## src/rtl/br_feedback_unit_pkg.sv

```systemverilog
// rtl/br_feedback_unit_pkg.sv - shared types, constants and state encodings for the branch feedback unit
package br_feedback_unit_pkg;

    localparam int WORD_W = 32;
    localparam int ADDR_W = 32;

    localparam logic TRUE  = 1'b1;
    localparam logic FALSE = 1'b0;
    localparam logic [WORD_W-1:0] ZERO_WORD = '0;

    typedef logic [ADDR_W-1:0] addr_t;
    typedef logic [WORD_W-1:0] word_t;

    typedef enum logic {
        ST_IDLE  = 1'b0,
        ST_DRAIN = 1'b1
    } fsm_state_t;

    typedef struct packed {
        addr_t pc;
        logic  taken;
    } fb_entry_t;

    // Fall-through PC wraps modulo 2^32 with the natural adder width.
    function automatic addr_t redirect_target(input addr_t pc, input addr_t target, input logic taken);
        return taken ? target : pc + addr_t'(4);
    endfunction

endpackage

```

## src/rtl/br_feedback_unit_fb_fifo.sv

```systemverilog
// rtl/br_feedback_unit_fb_fifo.sv - circular FIFO of {pc, taken} BHT training entries
module br_feedback_unit_fb_fifo
    import br_feedback_unit_pkg::*;
#(
    parameter int DEPTH = 4
) (
    input  logic      clk,
    input  logic      rst,
    input  logic      i_push,
    input  fb_entry_t i_entry,
    input  logic      i_pop,
    output fb_entry_t o_head,
    output logic      o_full,
    output logic      o_empty
);

    localparam int PTR_W = (DEPTH > 1) ? $clog2(DEPTH) : 1;
    localparam int CNT_W = PTR_W + 1;
    localparam logic [CNT_W-1:0] FULL_CNT = CNT_W'(DEPTH);

    fb_entry_t        r_mem [DEPTH];
    logic [PTR_W-1:0] r_head;
    logic [PTR_W-1:0] r_tail;
    logic [CNT_W-1:0] r_count;

    logic w_push;
    logic w_pop;

    assign o_full  = (r_count == FULL_CNT);
    assign o_empty = (r_count == '0);
    assign w_push  = i_push && !o_full;
    assign w_pop   = i_pop && !o_empty;

    // Head is forced to zero when empty so the unwritten storage never leaks out.
    assign o_head  = o_empty ? '0 : r_mem[r_head];

    always_ff @(posedge clk) begin
        if (w_push) begin
            r_mem[r_tail] <= i_entry;
        end
    end

    always_ff @(posedge clk) begin
        if (rst) begin
            r_head  <= '0;
            r_tail  <= '0;
            r_count <= '0;
        end else begin
            if (w_push) begin
                r_tail <= r_tail + PTR_W'(1);
            end
            if (w_pop) begin
                r_head <= r_head + PTR_W'(1);
            end
            case ({w_push, w_pop})
                2'b10:   r_count <= r_count + CNT_W'(1);
                2'b01:   r_count <= r_count - CNT_W'(1);
                default: r_count <= r_count;
            endcase
        end
    end

endmodule

```

## src/rtl/br_feedback_unit.sv

```systemverilog
// rtl/br_feedback_unit.sv - branch resolution: mispredict redirect, wrong-path drain and BHT feedback queue
module br_feedback_unit
    import br_feedback_unit_pkg::*;
#(
    parameter int FB_DEPTH  = 4,
    parameter int DRAIN_CYC = 2,
    parameter int CNT_W     = 32
) (
    input  logic             clk,
    input  logic             rst,
    input  logic             rs_ena,
    output logic             rs_ready,
    input  logic             rs_is_br,
    input  logic [31:0]      rs_pc,
    input  logic             rs_taken_pred,
    input  logic             rs_taken_real,
    input  logic [31:0]      rs_target,
    input  logic             pd_ena,
    output logic             fb_ena,
    output logic             fb_taken_stat,
    output logic [31:0]      fb_pc,
    output logic             redirect_ena,
    output logic [31:0]      redirect_pc,
    output logic [CNT_W-1:0] cnt_br,
    output logic [CNT_W-1:0] cnt_miss
);

    localparam int DC_W = (DRAIN_CYC > 0) ? $clog2(DRAIN_CYC + 1) : 1;

    fsm_state_t      r_state;
    fsm_state_t      w_state_nxt;
    logic [DC_W-1:0] r_drain_cnt;
    logic [DC_W-1:0] w_drain_nxt;

    logic             r_redirect_ena;
    addr_t            r_redirect_pc;
    logic [CNT_W-1:0] r_cnt_br;
    logic [CNT_W-1:0] r_cnt_miss;

    logic      w_full;
    logic      w_empty;
    logic      w_accept;
    logic      w_miss;
    logic      w_push;
    logic      w_pop;
    fb_entry_t w_push_entry;
    fb_entry_t w_head;

    assign rs_ready     = (r_state == ST_IDLE) && !w_full;
    assign w_accept     = rs_ena && rs_ready;
    assign w_miss       = (rs_taken_real != rs_taken_pred);
    assign w_push       = w_accept && rs_is_br;
    assign w_pop        = !w_empty && pd_ena;
    assign w_push_entry = '{pc: rs_pc, taken: rs_taken_real};

    br_feedback_unit_fb_fifo #(
        .DEPTH (FB_DEPTH)
    ) u_fb_fifo (
        .clk     (clk),
        .rst     (rst),
        .i_push  (w_push),
        .i_entry (w_push_entry),
        .i_pop   (w_pop),
        .o_head  (w_head),
        .o_full  (w_full),
        .o_empty (w_empty)
    );

    assign fb_ena        = !w_empty;
    assign fb_pc         = w_head.pc;
    assign fb_taken_stat = w_head.taken;

    // The redirect cycle counts as the first drain cycle, so the counter starts at DRAIN_CYC.
    always_comb begin
        w_state_nxt = r_state;
        w_drain_nxt = r_drain_cnt;
        case (r_state)
            ST_IDLE: begin
                if (w_accept && w_miss) begin
                    w_state_nxt = ST_DRAIN;
                    w_drain_nxt = DC_W'(DRAIN_CYC);
                end
            end
            ST_DRAIN: begin
                if (r_drain_cnt <= DC_W'(1)) begin
                    w_state_nxt = ST_IDLE;
                    w_drain_nxt = '0;
                end else begin
                    w_drain_nxt = r_drain_cnt - DC_W'(1);
                end
            end
            default: begin
                w_state_nxt = ST_IDLE;
                w_drain_nxt = '0;
            end
        endcase
    end

    always_ff @(posedge clk) begin
        if (rst) begin
            r_state        <= ST_IDLE;
            r_drain_cnt    <= '0;
            r_redirect_ena <= FALSE;
            r_redirect_pc  <= ZERO_WORD;
            r_cnt_br       <= '0;
            r_cnt_miss     <= '0;
        end else begin
            r_state        <= w_state_nxt;
            r_drain_cnt    <= w_drain_nxt;
            r_redirect_ena <= FALSE;
            if (w_accept && w_miss) begin
                r_redirect_ena <= TRUE;
                r_redirect_pc  <= redirect_target(rs_pc, rs_target, rs_taken_real);
                r_cnt_miss     <= r_cnt_miss + CNT_W'(1);
            end
            if (w_push) begin
                r_cnt_br <= r_cnt_br + CNT_W'(1);
            end
        end
    end

    assign redirect_ena = r_redirect_ena;
    assign redirect_pc  = r_redirect_pc;
    assign cnt_br       = r_cnt_br;
    assign cnt_miss     = r_cnt_miss;

endmodule

```

## config.mk

```make
export PLATFORM = ihp-sg13g2
export DESIGN_NAME = br_feedback_unit
export DESIGN_NICKNAME = d
export VERILOG_FILES = /design/src/rtl/br_feedback_unit_pkg.sv /design/src/rtl/br_feedback_unit_fb_fifo.sv /design/src/rtl/br_feedback_unit.sv
export SDC_FILE = /design/constraint.sdc
export NUM_CORES = 1
export LEC_CHECK = 0
export ABC_AREA = 1
export BUFFER_PORTS_ARGS = -buffer_cell sg13g2_buf_4
export CAP_MARGIN = 20
export CORE_UTILIZATION = 50
export CTS_BUF_LIST = sg13g2_buf_16
export DETAILED_ROUTE_END_ITERATION = 8
export GPL_ROUTABILITY_DRIVEN = 0
export PLACE_DENSITY = 0.74
export SETUP_SLACK_MARGIN = 0.2
export SLEW_MARGIN = 10
export SYNTH_ARGS = -nofsm -noshare
export SYNTH_HDL_FRONTEND = slang
export SYNTH_HIERARCHICAL = 1
export SYNTH_SLANG_ARGS = --single-unit
```

## constraint.sdc

```tcl
create_clock -name clk -period 2.4 [get_ports clk]
set_input_delay 0.24 -clock clk [delete_from_list [all_inputs] [get_ports clk]]
set_output_delay 0.24 -clock clk [all_outputs]
set_load 0.1 [all_outputs]
```

# --- Word-level counts from Yosys, hierarchy flattened ---
# Memories as Yosys holds them, arrays and structs flattened. A register that Yosys moved wholly into a read port is not among the register bits.
# Index checks and enable logic that the tools add are counted.
totals:
  out_inout_bits: 132
  regBits: 107
  ramBits: 132
  elab_cells: 49
  n_memories: 1
mem_list:
  columns: ["name", "words", "word_bits", "read_ports", "rd_ports_with_merged_regs", "write_ports", "line_no", "source"]
  rows:
  - ["u_fb_fifo.r_mem", 4, 33, 1, 1, 1, "br_feedback_unit_fb_fifo.sv:21", "fb_entry_t r_mem [DEPTH];"]
op_classes:
  addsub: 8
  eq_ne: 5
  bitwise_logic: 1
  reduce_logical: 11
  order_cmp: 1
  muxes: 13
op_table:
  columns: ["op", "count"]
  rows:
  - ["$add 32x1->32 const B", 2]
  - ["$mux 33", 1]
  - ["$add 32x3->32 const B", 1]
  - ["$mux 32", 1]
  - ["$mux 2", 4]
  - ["$logic_and 1x1->1", 7]
  - ["$pmux 3 s2", 1]
  - ["$add 2x1->2 const B", 2]
  - ["$mux 1", 4]
  - ["$pmux 2 s2", 1]
  - ["$add 3x1->3 const B", 1]
  - ["$eq 3x3->1 const B", 1]
  - ["$logic_not 3->1", 1]
  - ["$sub 3x1->3 const B", 1]
  - ["$eq 2x1->1 const B", 1]
  - ["$eq 2x2->1 const B", 1]
  - ["$le 2x1->1 const B", 1]
  - ["$logic_not 1->1", 2]
  - ["$ne 2x1->1 const B", 1]
  - ["$pmux 1 s2", 1]
  - ["$reduce_bool 2->1", 1]
  - ["$sub 2x1->2 const B", 1]
  - ["$ne 1x1->1", 1]
  - ["$not 1->1", 1]

# --- Depth between registers and ports, before layout ---
# Gate-level depths: netlist of run 1.
logic_depth:
  ltp_word: 8
  ltp_mapped: 29

# --- Hierarchy ---
# Netlist of run 1, hierarchy kept.
modules_own_cells:
  columns: ["module", "instances", "area_each_um2", "seq_area_each_um2", "cells_per_inst"]
  rows:
  - ["br_feedback_unit_fb_fifo", 1, 12343.4, 6907.4, 777]
  - ["br_feedback_unit", 1, 9534.6, 4898.9, 660]

# --- Worst setup path before layout of run 1 ---
# OpenSTA, ideal clock, no wires.
synth_path:
  kind: "register -> register"
  start: "register u_fb_fifo.r_count[0]"
  end: "register r_cnt_br[30] (netlist: cnt_br[30])"
  n_path_buf: 0
  period_less_slack_ns: 3.106
  required_ns: 2.269
  setup_ns: 0.131
  slack_ns: -0.706
  arrival_ns: 2.974
  stages_incl_launch_ff: 28
  path_cell_list: "dfrbpq_1 nor2_2 nand2_2 inv_1 nor2_2 nand2_1 nor2b_1 and3_1 nand2_1 nor2_2 nand2_1 nor2_1 nand2_1 nor3_2 nand3_1 nor2b_1 nand2_1 inv_1 nand2_1 nor3_1 nand2_1 inv_1 nand2_1 nor2_2 inv_1 nor3_1 o21ai_1 a21oi_1"
synth_between:
  elab_chain_cells: 5
synth_rtl:
  columns: ["item", "line_no", "source"]
  rows:
  - ["start, declared", "br_feedback_unit_fb_fifo.sv:24", "logic [CNT_W-1:0] r_count;"]
  - ["start signal, assigned", "br_feedback_unit_fb_fifo.sv:56", "2'b10: r_count <= r_count + CNT_W'(1);"]
  - ["start signal, assigned", "br_feedback_unit_fb_fifo.sv:57", "2'b01: r_count <= r_count - CNT_W'(1);"]
  - ["start signal, assigned", "br_feedback_unit_fb_fifo.sv:58", "default: r_count <= r_count;"]
  - ["$eq 3x3->1", "br_feedback_unit_fb_fifo.sv:29", "assign o_full = (r_count == FULL_CNT);"]
  - ["via w_full", "br_feedback_unit.sv:40", "logic w_full;"]
  - ["$logic_not 1->1", "br_feedback_unit.sv:49", "assign rs_ready = (r_state == ST_IDLE) && !w_full;"]
  - ["$logic_and 1x1->1", "br_feedback_unit.sv:49", null]
  - ["via rs_ready", "br_feedback_unit.sv:12", "output logic rs_ready,"]
  - ["$logic_and 1x1->1", "br_feedback_unit.sv:50", "assign w_accept = rs_ena && rs_ready;"]
  - ["$logic_and 1x1->1", "br_feedback_unit.sv:52", "assign w_push = w_accept && rs_is_br;"]
  - ["via w_push", "br_feedback_unit.sv:44", "logic w_push;"]
  - ["end signal, assigned", "br_feedback_unit.sv:117", "r_cnt_br <= r_cnt_br + CNT_W'(1);"]
  - ["end, declared", "br_feedback_unit.sv:37", "logic [CNT_W-1:0] r_cnt_br;"]
# The timed path passes the listed nets, and every way through them passes these cells.
# A chain may end at the register's enable or synchronous reset.

# --- Worst setup path in the final report of run 1 ---
layout_path:
  start: "register u_fb_fifo.r_count[1]"
  end: "register r_cnt_br[6] (netlist: cnt_br[6])"
layout_between:
  elab_chain_cells: 5
layout_rtl:
  columns: ["item", "line_no"]
  rows:
  - ["$eq 3x3->1", "br_feedback_unit_fb_fifo.sv:29"]
  - ["via w_full", "br_feedback_unit.sv:40"]
  - ["$logic_not 1->1", "br_feedback_unit.sv:49"]
  - ["$logic_and 1x1->1", "br_feedback_unit.sv:49"]
  - ["$logic_and 1x1->1", "br_feedback_unit.sv:50"]
  - ["$logic_and 1x1->1", "br_feedback_unit.sv:52"]
  - ["via w_push", "br_feedback_unit.sv:44"]
# The timed path passes the listed nets, and every way through them passes these cells.

==> metrics.md, run 1 <==
| Metric | Value |
|---|---|
| Antenna violations before repair | `0` |
| Share of synthesized cell area in and, or, nand and nor gates | `23.2%` |
| Required @ worst endpoint | `~2500 ps` |
| Std cell rows | `between 50 and 60` |
| Final antenna-violating net count | `0` |
| Area growth syn-to-layout | `39.0%` |
| Initial cell density of the core | `between 50% and 60%` |
| Sequential element share of the synthesized area | `54.0%` |
| Cell Count, Final, Fillers Out | `approximately 2100` |
| Vias in the first global route | `11400` |
| Xor-xnor portion of the synthesized cell area | `less than 1%` |
| Multiplexer fraction of the synthesized cell area | `0%` |
| Average vias per placed instance | `approximately 5.5` |
| Most common cell after layout, fill and taps aside | `sg13g2_tiehi` |
| Critical-path maximum fanout | `2` |
| Core footprint | `around 43000 µm²` |
| Hold Violations, Final | `0` |
| N_diodes | `0` |
| Clock root buffer | `sg13g2_buf_16` |
| Global-route usage over all layers | `~11%` |
| Synthesized cell area | `~22000 µm²` |
| Post-Synthesis Cells | `1437` |
| Hold Path Class | `input pin to flop` |
| CTS buffer count | `40` |
| TritonCTS clock tree | `built` |
| Distinct cell type count of the synthesized netlist | `31` |
| Post-route setup slack | `-191 ps` |
| # port buffers | `roughly 200` |
| Height of the die | `~240 µm` |
| Failing checks | `setup timing` |
| Kind of capture point of the worst setup path | `flop` |
| Period Utilization, post-route | `108%` |
| Maximum number of pins on one net before global-route repair | `9` |
| Post-layout total power | `~12 mW` |
| Maximum clock rate | `0.386 GHz` |
| Transition at the pin with the smallest max-transition slack | `roughly 270 ps` |
| Syn. warnings | `4` |
| Average wire length per cell after detail routing | `approximately 25 µm` |
| Grt ovf | `0` |
| Worst Path Class, Setup | `flop to flop` |
| Finish-stage setup viols | `16` |
| Placed Cells incl. Taps | `1928` |
| Worst path most repeated cell | `sg13g2_buf_1` |
| Avg Cell Area, Syn | `around 15 µm²` |
| Overall die area | `a little under 60000 µm²` |
| Reported leakage power | `between 900 and 1000 nW` |
| Iteration count of the initial detailed-routing pass | `5` |
| Wire length of the first global-routing pass | `about 77000 µm` |
| Post-Route Setup TNS | `-1540 ps` |
| Total power per unit cell area | `between 300 and 400 nW/µm²` |
| Horiz. Die Dim | `around 240 µm` |
| Number of tapcells | `0` |
| # fillers | `between 1500 and 2000` |
| Largest family of logic cells by synthesized area | `simple AND/OR/NAND/NOR gates` |
| Total of flip-flops plus latches after synthesis | `roughly 240` |
| Max VDD drop | `around 20 mV` |
| Clock network latency to the later pin of the worst-skew pair | `260 ps` |
| Max Buffers Root-to-Sink | `3` |
| Clock-pin slew on the worst setup and hold paths | `around 30 ps` |
| Proportion of layout cells with a drive suffix above 1 | `about a fifth` |
| Main synth FF type | `sg13g2_dfrbpq_1` |
| Number of max-slew violations in the final report | `0` |
| Data arrival time of the worst path | `between 2000 and 3000 ps` |
| Worst-case headroom to the max-slew limit | `89.3%` |
| CTS sink cnt | `~240` |
| Post-detailed-route DRC marker count | `0` |
| Max-fanout violation count | `0` |
| Most used cells in the layout excluding fill and tap cells | `sg13g2_tiehi, sg13g2_dfrbpq_1, sg13g2_buf_1, sg13g2_o21ai_1, sg13g2_buf_4` |
| Result of the run | `complete, but fails checks` |
| WL final | `53600 µm` |
| Hpwl dp | `roughly 38000 µm` |
| Unrepaired setup endpoints after global routing | `yes` |
| Highest-delay cell along the critical path | `sg13g2_dfrbpq_2` |
| Number of nets at the end of the flow | `~2200` |
| Delay of the slowest critical-path stage | `approximately 190 ps` |
| Time the final worst path needs with I/O delays and setup | `between 2000 and 3000 ps` |
| Initial DRC Count | `638` |
| H-tree lvl count | `3` |
| Compound-Gate Fraction of Synth Area | `between 10% and 20%` |
| Number of max-cap violations | `0` |
| Vias | `approximately 12000` |
| Crit start category | `flop` |
| Setup Skew | `around 8.1 ps` |
| Top-Level Pins | `approximately 200` |
[worst max-delay path, delay by kind of cell (launching register included)]
| family | cells | cell delay, ps |
|---|---|---|
| and+or+nand+nor | 12 | 930 |
| buffers and inverters | 20 | 1350 |
| DFF | 1 | 190 |
[cell usage after synthesis (3+ instances only)]
master	instances	area, µm²
sg13g2_nand2_2	9	98.0
sg13g2_nor2b_1	15	136
sg13g2_nor3_1	69	626
sg13g2_and3_1	4	50.8
sg13g2_buf_8	14	330
sg13g2_a21oi_1	128	1160
sg13g2_nand3_1	73	662
sg13g2_xor2_1	3	43.5
sg13g2_nand4_1	13	142
sg13g2_nand2b_1	84	762
sg13g2_nor2_1	106	769
sg13g2_dfrbpq_1	241	11800
sg13g2_nor4_1	6	65.3
sg13g2_xnor2_1	8	116
sg13g2_nand2_1	205	1490
sg13g2_buf_1	41	298
sg13g2_o21ai_1	202	1830
sg13g2_nor2_2	9	98.0
sg13g2_nand3b_1	4	50.8
sg13g2_nor3_2	6	98.0
sg13g2_buf_4	6	87.1
sg13g2_buf_2	18	163
sg13g2_inv_1	163	887
[power breakdown]
part / internal (mW) / switching [mW]
registers: 6.14 / 0.168
clock network: 2.55 / 1.27
logic: 0.567 / 1.06
total: 9.26 / 2.50
[through the flow]
step	hold WS, ps	util, %	setup WS (ps)	instance area, µm²
5_1_grt	135	71.3	-355	30400
2_1_floorplan	265	-	-500	23800
6_report	158	71.3	-191	30400
3_3_place_gp	275	62.8	5.49	26800
3_5_place_dp	279	62.8	-119	26800
4_1_cts	136	68.9	155	29400
[layer usage]
| layer | up-vias | wire (µm) | global-route usage [%] |
|---|---|---|---|
| Metal4 | 0 | 2430 | 0.336 |
| Metal1 | 6033 | - | - |
| Metal5 | - | 0 | 0 |
| Metal2 | 5336 | 28500 | 27.7 |
| Metal3 | 344 | 22600 | 17.3 |
[logic make-up after synthesis]
logic type,Yosys count
xor gates and xnor gates,11
AOI/OAI and AO/OA,333
DFF,241
buffers and inverters,244
other,2
and+or+nand+nor,606
[what timing repair did]
| item | 4_1_cts | 5_1_grt |
|---|---|---|
| endpoints found under the setup margin | 13 | 40 |
| gates resized for setup | 5 | 102 |
| setup buffers | 92 | 65 |
| gates cloned | 0 | 0 |
| pin swaps | 22 | 49 |
| hold buffers | 0 | 0 |
[registers in the layout, summed over array words and instances, names as in the netlist, named ones only]
signal / flops
u_fb_fifo/r_count: 3
r_drain_cnt: 2
cnt_miss: 32
u_fb_fifo/r_head: 2
redirect_ena: 1
u_fb_fifo/r_mem: 132
u_fb_fifo/r_tail: 2
r_state: 1
redirect_pc: 32
cnt_br: 32
[cell type report]
| class | instances | area, µm² | share of cell area [%] |
|---|---|---|---|
| tie cells | 241 | 1750 | 5.75 |
| flip-flops and latches | 241 | 11800 | 38.9 |
| repair buffers | 488 | 5390 | 17.7 |
| multi-input cells | 950 | 8620 | 28.3 |
| clock inverters | 1 | 5.44 | 0.0179 |
| inverters | 165 | 925 | 3.04 |
| clock buffers | 42 | 1910 | 6.26 |
[final timing paths]
check | startpoint | to | slack (ps) | cells past startpoint
max | u_fb_fifo/r_count[1] | cnt_br[6] | -190 | 32
min | rst | redirect_pc[31] | 160 | 2
max reg2reg | u_fb_fifo/r_count[1] | cnt_br[6] | -190 | 32
min reg2reg | u_fb_fifo/r_mem[0][19] | u_fb_fifo/r_mem[0][19] | 290 | 2
Note: power is estimated with default switching activity, not from simulation.
==> inputs of run 2 (changes only) <==
PLACE_DENSITY = 0.71   (was 0.74)
clock period = 2.5 ns   (was 2.4 ns; I/O delays follow)
==> run 2 against run 1 <==
Effect of this change:
- the flow still finishes with violations (setup timing)
- die area unchanged
- wire length decreased by 6.8%
- sequential cell count unchanged
- count of clock-buffer cells in the layout unchanged
- via count decreased by 4.0%
- cell count decreased by 3.0%
- core utilization decreased by 1.9 points
- largest power group unchanged
- first-iteration DRC count increased by 9.2%
- highest routed layer is now Metal5
- sequential power decreased by 4.0%
- largest cell class unchanged
- sequential share of layout area increased by 1.1 points
==> metrics.md, run 2 (synthesized netlist as in run 1, its figures left out) <==
| Metric | Value |
|---|---|
| Clock network latency to the later pin of the worst-skew pair | `260 ps (about the same)` |
| Final antenna-violating net count | `0 (unchanged)` |
| Post-detailed-route DRC marker count | `0 (unchanged)` |
| Period Utilization, post-route | `110% (was 108%)` |
| Clock-pin slew on the worst setup and hold paths | `20 ps (was 30 ps)` |
| Crit start category | `flop (unchanged)` |
| TritonCTS clock tree | `built (unchanged)` |
| Average wire length per cell after detail routing | `24.2 µm (was 25.2 µm)` |
| Required @ worst endpoint | `2630 ps (was 2530 ps)` |
| Data arrival time of the worst path | `2890 ps (was 2720 ps)` |
| Proportion of power drawn by combinational gates | `13.5% (was 13.8%)` |
| Transition at the pin with the smallest max-transition slack | `402 ps (was 269 ps)` |
| Fin util | `69.5% (was 71.3%)` |
| Number of nets at the end of the flow | `2135 (was 2198)` |
| WL final | `49900 µm (was 53600 µm)` |
| Maximum number of pins on one net before global-route repair | `9 (unchanged)` |
| Post-CTS Hold Buffers | `0 (unchanged)` |
| Number of tapcells | `0 (unchanged)` |
| Time the final worst path needs with I/O delays and setup | `2760 ps (was 2590 ps)` |
| Flop pwr share | `54.1% (was 53.7%)` |
| H-tree lvl count | `3 (unchanged)` |
| Initial DRC Count | `697 (was 638)` |
| R2r startpoint | `u_fb_fifo/r_count[1] (unchanged)` |
| Number of max-cap violations | `0 (unchanged)` |
| Critical-path maximum fanout | `3 (was 2)` |
| N_diodes | `0 (unchanged)` |
| Max VDD drop | `8.00 mV (was 20.0 mV)` |
| # fillers | `2036 (was 1933)` |
| Hpwl dp | `37700 µm (was 38400 µm)` |
| Hold Violations, Final | `0 (unchanged)` |
| # port buffers | `202 (unchanged)` |
| CTS buffer count | `40 (unchanged)` |
| Highest-delay cell along the critical path | `sg13g2_dfrbpq_2 (unchanged)` |
| Hold Path Class | `input pin to flop (unchanged)` |
| Total power per unit cell area | `378 nW/µm² (was 387 nW/µm²)` |
| Unrepaired setup endpoints after global routing | `yes (unchanged)` |
| Cell-internal power | `8.86 mW (was 9.26 mW)` |
| Top-Level Pins | `203 (unchanged)` |
| Wire length of the first global-routing pass | `73700 µm (was 77000 µm)` |
| CTS sink cnt | `241 (unchanged)` |
| Number of max-slew violations in the final report | `0 (unchanged)` |
| Initial cell density of the core | `51.3% (unchanged)` |
| Critical path startpoint | `u_fb_fifo/r_count[1] (unchanged)` |
| Design area | `29600 µm² (was 30400 µm²)` |
| Area growth syn-to-layout | `35.3% (was 39.0%)` |
| Grt ovf | `0 (unchanged)` |
| Worst-case headroom to the max-slew limit | `84.0% (was 89.3%)` |
| Worst Path Class, Setup | `flop to flop (unchanged)` |
| Fraction of power spent switching nets | `20.8% (was 21.2%)` |
| Failing checks | `setup timing (unchanged)` |
| Kind of capture point of the worst setup path | `flop (unchanged)` |
| Worst-case setup slack after placement | `-41.2 ps (was -119 ps)` |
| Height of the die | `244 µm (unchanged)` |
| Max-fanout violation count | `0 (unchanged)` |
| Result of the run | `complete, but fails checks (unchanged)` |
| Most common cell after layout, fill and taps aside | `sg13g2_tiehi (unchanged)` |
| Iteration count of the initial detailed-routing pass | `4 (was 5)` |
| Overall die area | `59600 µm² (unchanged)` |
| Area after DPL | `26700 µm² (was 26800 µm²)` |
| Hold Path Origin | `rst (unchanged)` |
| Core footprint | `42600 µm² (unchanged)` |
| Vias in the first global route | `11100 (was 11400)` |
| Proportion of layout cells with a drive suffix above 1 | `18.1% (was 19.3%)` |
| Worst hold margin | `199 ps (was 158 ps)` |
| Clock share of power | `32.4% (was 32.5%)` |
| Antenna violations before repair | `0 (unchanged)` |
| Clock root buffer | `sg13g2_buf_16 (unchanged)` |
| Most used cells in the layout excluding fill and tap cells | `sg13g2_tiehi, sg13g2_dfrbpq_1, sg13g2_buf_4, sg13g2_o21ai_1, sg13g2_buf_1 (was sg13g2_tiehi, sg13g2_dfrbpq_1, sg13g2_buf_1, sg13g2_o21ai_1, sg13g2_buf_4)` |
| Horiz. Die Dim | `244 µm (unchanged)` |
| Global-route usage over all layers | `10.6% (was 11.1%)` |
| Finish-stage setup viols | `2 (was 16)` |
| Average vias per placed instance | `5.45 (was 5.50)` |
| Setup Skew | `3.42 ps (was 8.12 ps)` |
| Register containing the most flip-flops in the final layout | `u_fb_fifo/r_mem (unchanged)` |
| Vias | `11200 (was 11700)` |
| Std cell rows | `54 (unchanged)` |
| Max Buffers Root-to-Sink | `3 (unchanged)` |
| Delay of the slowest critical-path stage | `190 ps (about the same)` |
| Worst path most repeated cell | `sg13g2_buf_1 (unchanged)` |
| Switching component of the power | `2.33 mW (was 2.50 mW)` |
| Reported leakage power | `1010 nW (was 994 nW)` |
| Post-layout total power | `11.2 mW (was 11.8 mW)` |
| Post-route setup slack | `-258 ps (was -191 ps)` |
| Setup slack of the most critical reg-to-reg path | `-260 ps (was -190 ps)` |
| Maximum clock rate | `0.363 GHz (was 0.386 GHz)` |
| Max reg flops | `132 (unchanged)` |
run 2: cell count changes in the layout (fill, tap and decap cells not counted), sizes merged:
cell / before / now
buf: 530 / 467
run 2: what timing repair did:
action                                  in CTS  in global routing
resized for setup                            3                 49
pin swaps                                   12                 35
setup buffers                               29                 69
endpoints found under the setup margin      11                 26
run 2: per-stage QoR:
stage	std cells	setup TNS, ps
finish	2065	-288
global route	2065	-1230
CTS	1996	0
detailed placement	1924	-127
global placement	1924	0
floorplan	1676	-2990
run 2: power groups by stage:
stage,Combinational (mW),Clock (mW),Sequential (mW)
after floorplan,0.949,0,6.19
after global placement,1.48,0,6.09
after detailed placement,1.50,0,6.10
after CTS,1.51,3.65,6.06
after global routing,1.64,3.78,6.10
final,1.51,3.62,6.06
run 2: metal layers:
metal | wire length (µm) | track usage [%] | vias to the layer above
Metal5 | 20 | 0 | -
Metal4 | 1470 | 0 | 4
Metal3 | 22200 | 17.4 | 263
Metal2 | 26200 | 25.6 | 5080
Metal1 | - | - | 5899
run 2: worst max-delay path: cells and delay by family (launching register included):
kind                   cells  cell delay [ps]
DFF                        1              190
AOI/OAI and AO/OA          1               30
and+or+nand+nor           14             1070
buffers and inverters     19             1340
run 2: final cells by class:
class | count | area (µm²) | share of cell area, %
sequential | 241 | 11800 | 39.9
multi-input combinational | 950 | 8600 | 29.0
timing repair buffer | 425 | 4610 | 15.6
clock buffer | 42 | 1910 | 6.43
tie | 241 | 1750 | 5.91
inverter | 165 | 916 | 3.09
clock inverter | 1 | 5.44 | 0.0184
run 2: worst paths after layout:
check | to | depth (start not counted)
setup / recovery | cnt_br[17] | 34
hold / removal | cnt_br[9] | 2
setup reg to reg | cnt_br[17] | 34
hold reg to reg | u_fb_fifo/r_mem[1][15] | 2
==> inputs of run 3 (changes only) <==
MAX_ROUTING_LAYER = Metal4   (was unset)
==> run 3 against run 2 <==
Effect of this change:
- design area hardly changed
- global-route usage is 4.0 points higher
- largest cell class unchanged
- sequential power barely moved
- cell count is the same
- critical path type unchanged
- register-to-register slack better by 20 ps
- hold slack worse by 1.5 ps
- clock power barely moved
- wire length hardly changed
- worst setup slack improved by 16 ps
- total power is essentially flat
- largest power group unchanged
- the run still ends with setup timing unresolved
==> metrics.md, run 3 (synthesized netlist as in run 1, its figures left out) <==
| Metric | Value |
|---|---|
| Clock root buffer | `sg13g2_buf_16 (unchanged)` |
| Hold Violations, Final | `0 (unchanged)` |
| Post-layout total power | `11.2 mW (about the same)` |
| Number of tapcells | `0 (unchanged)` |
| Max-fanout violation count | `0 (unchanged)` |
| Setup Skew | `4.63 ps (was 3.42 ps)` |
| H-tree lvl count | `3 (unchanged)` |
| Worst Path Class, Setup | `flop to flop (unchanged)` |
| Data arrival time of the worst path | `2870 ps (was 2890 ps)` |
| Wire length of the first global-routing pass | `74000 µm (was 73700 µm)` |
| Initial cell density of the core | `51.3% (unchanged)` |
| Time the final worst path needs with I/O delays and setup | `2740 ps (was 2760 ps)` |
| Max reg flops | `132 (unchanged)` |
| Post-detailed-route DRC marker count | `0 (unchanged)` |
| Most used cells in the layout excluding fill and tap cells | `sg13g2_tiehi, sg13g2_dfrbpq_1, sg13g2_buf_4, sg13g2_o21ai_1, sg13g2_buf_1 (unchanged)` |
| Max VDD drop | `7.96 mV (was 8.00 mV)` |
| Critical-path maximum fanout | `3 (unchanged)` |
| Overall die area | `59600 µm² (unchanged)` |
| Vias | `11200 (about the same)` |
| WL final | `49900 µm (about the same)` |
| TritonCTS clock tree | `built (unchanged)` |
| Average wire length per cell after detail routing | `24.2 µm (about the same)` |
| Crit start category | `flop (unchanged)` |
| Period Utilization, post-route | `110% (about the same)` |
| # fillers | `2035 (was 2036)` |
| Maximum number of pins on one net before global-route repair | `9 (unchanged)` |
| Global-route usage over all layers | `14.6% (was 10.6%)` |
| Height of the die | `244 µm (unchanged)` |
| Number of max-cap violations | `0 (unchanged)` |
| Reported leakage power | `1010 nW (about the same)` |
| Number of nets at the end of the flow | `2135 (unchanged)` |
| Grt ovf | `0 (unchanged)` |
| Area growth syn-to-layout | `35.3% (about the same)` |
| Average vias per placed instance | `5.45 (about the same)` |
| Core footprint | `42600 µm² (unchanged)` |
| Number of max-slew violations in the final report | `0 (unchanged)` |
| Failing checks | `setup timing (unchanged)` |
| Clock network latency to the later pin of the worst-skew pair | `250 ps (was 260 ps)` |
| Transition at the pin with the smallest max-transition slack | `398 ps (was 402 ps)` |
| Crit-path leading delay family | `buffers and inverters (unchanged)` |
| Highest-delay cell along the critical path | `sg13g2_dfrbpq_2 (unchanged)` |
| Register containing the most flip-flops in the final layout | `u_fb_fifo/r_mem (unchanged)` |
| Final antenna-violating net count | `0 (unchanged)` |
| Vias in the first global route | `11200 (was 11100)` |
| Clock-pin slew on the worst setup and hold paths | `30 ps (was 20 ps)` |
| Finish-stage setup viols | `2 (unchanged)` |
| Iteration count of the initial detailed-routing pass | `5 (was 4)` |
| Maximum clock rate | `0.365 GHz (was 0.363 GHz)` |
| Initial DRC Count | `658 (was 697)` |
| Max Buffers Root-to-Sink | `3 (unchanged)` |
| Unrepaired setup endpoints after global routing | `yes (unchanged)` |
| Post-route setup slack | `-243 ps (was -258 ps)` |
| Proportion of layout cells with a drive suffix above 1 | `18.0% (was 18.1%)` |
| Worst hold margin | `197 ps (was 199 ps)` |
| N_diodes | `0 (unchanged)` |
| Worst path most repeated cell | `sg13g2_buf_1 (unchanged)` |
| Kind of capture point of the worst setup path | `flop (unchanged)` |
| Post-CTS Hold Buffers | `0 (unchanged)` |
| Hold Path Class | `input pin to flop (unchanged)` |
| Antenna violations before repair | `0 (unchanged)` |
| Std cell rows | `54 (unchanged)` |
| Result of the run | `complete, but fails checks (unchanged)` |
| # port buffers | `202 (unchanged)` |
| Required @ worst endpoint | `2630 ps (about the same)` |
| Most common cell after layout, fill and taps aside | `sg13g2_tiehi (unchanged)` |
| Hpwl dp | `37700 µm (unchanged)` |
| Worst-case headroom to the max-slew limit | `84.1% (was 84.0%)` |
| Top-Level Pins | `203 (unchanged)` |
| Setup slack of the most critical reg-to-reg path | `-240 ps (was -260 ps)` |
| Delay of the slowest critical-path stage | `200 ps (was 190 ps)` |
| CTS sink cnt | `241 (unchanged)` |
| Crit path buf inv count | `19 (unchanged)` |
| Horiz. Die Dim | `244 µm (unchanged)` |
| CTS buffer count | `40 (unchanged)` |
| Total power per unit cell area | `378 nW/µm² (about the same)` |
[run 3: cell types whose count changed in the layout (fill, tap and decap cells not counted)]
cell and change:
sg13g2_nor3_1 +1, sg13g2_nor3_2 -1
[run 3: worst paths after layout]
path | endpoint | cells after the start | startpoint
worst max register to register | cnt_br[17] | 34 | u_fb_fifo/r_count[1]
worst min-delay path | cnt_br[9] | 2 | rst
worst max-delay path | cnt_br[17] | 34 | u_fb_fifo/r_count[1]
worst min register to register | u_fb_fifo/r_mem[1][11] | 2 | u_fb_fifo/r_mem[1][11]
[run 3: stage by stage]
| stage | instance area (µm²) | util, % | setup TNS (ps) | setup slack, ps | std cells |
|---|---|---|---|---|---|
| floorplan | 23800 | - | -2990 | -400 | 1676 |
| global placement | 26700 | 62.7 | 0 | 56.8 | 1924 |
| detailed placement | 26700 | 62.7 | -127 | -41.2 | 1924 |
| CTS | 28900 | 67.7 | 0 | 182 | 1996 |
| global route | 29600 | 69.4 | -1230 | -407 | 2065 |
| finish | 29600 | 69.4 | -289 | -243 | 2065 |
[run 3: layout make-up]
class | count | area, µm² | area share, %
Clock buffer | 42 | 1910 | 6.44
Clock inverter | 1 | 5.44 | 0.0184
Inverter | 165 | 916 | 3.10
Multi-Input combinational cell | 950 | 8590 | 29.0
Sequential cell | 241 | 11800 | 39.9
Tie cell | 241 | 1750 | 5.91
Timing Repair Buffer | 425 | 4610 | 15.6
[run 3: power by group]
part           switching, mW  total [mW]  internal, mW
combinational          0.990        1.51         0.519
sequential             0.161        6.06          5.90
clock                   1.17        3.62          2.44
[run 3: repair_timing]
item | 4_1_cts | 5_1_grt
resized for setup | 3 | 48
pin swaps | 12 | 35
setup buffers | 29 | 69
setup endpoints to repair | 11 | 26
[run 3: routing by layer]
metal | routed length, µm | vias to the layer above | GRT usage, %
Metal5 | 0 | - | -
Metal4 | 1790 | 0 | 0
Metal3 | 22200 | 289 | 17.3
Metal2 | 25900 | 5059 | 25.7
Metal1 | - | 5901 | -
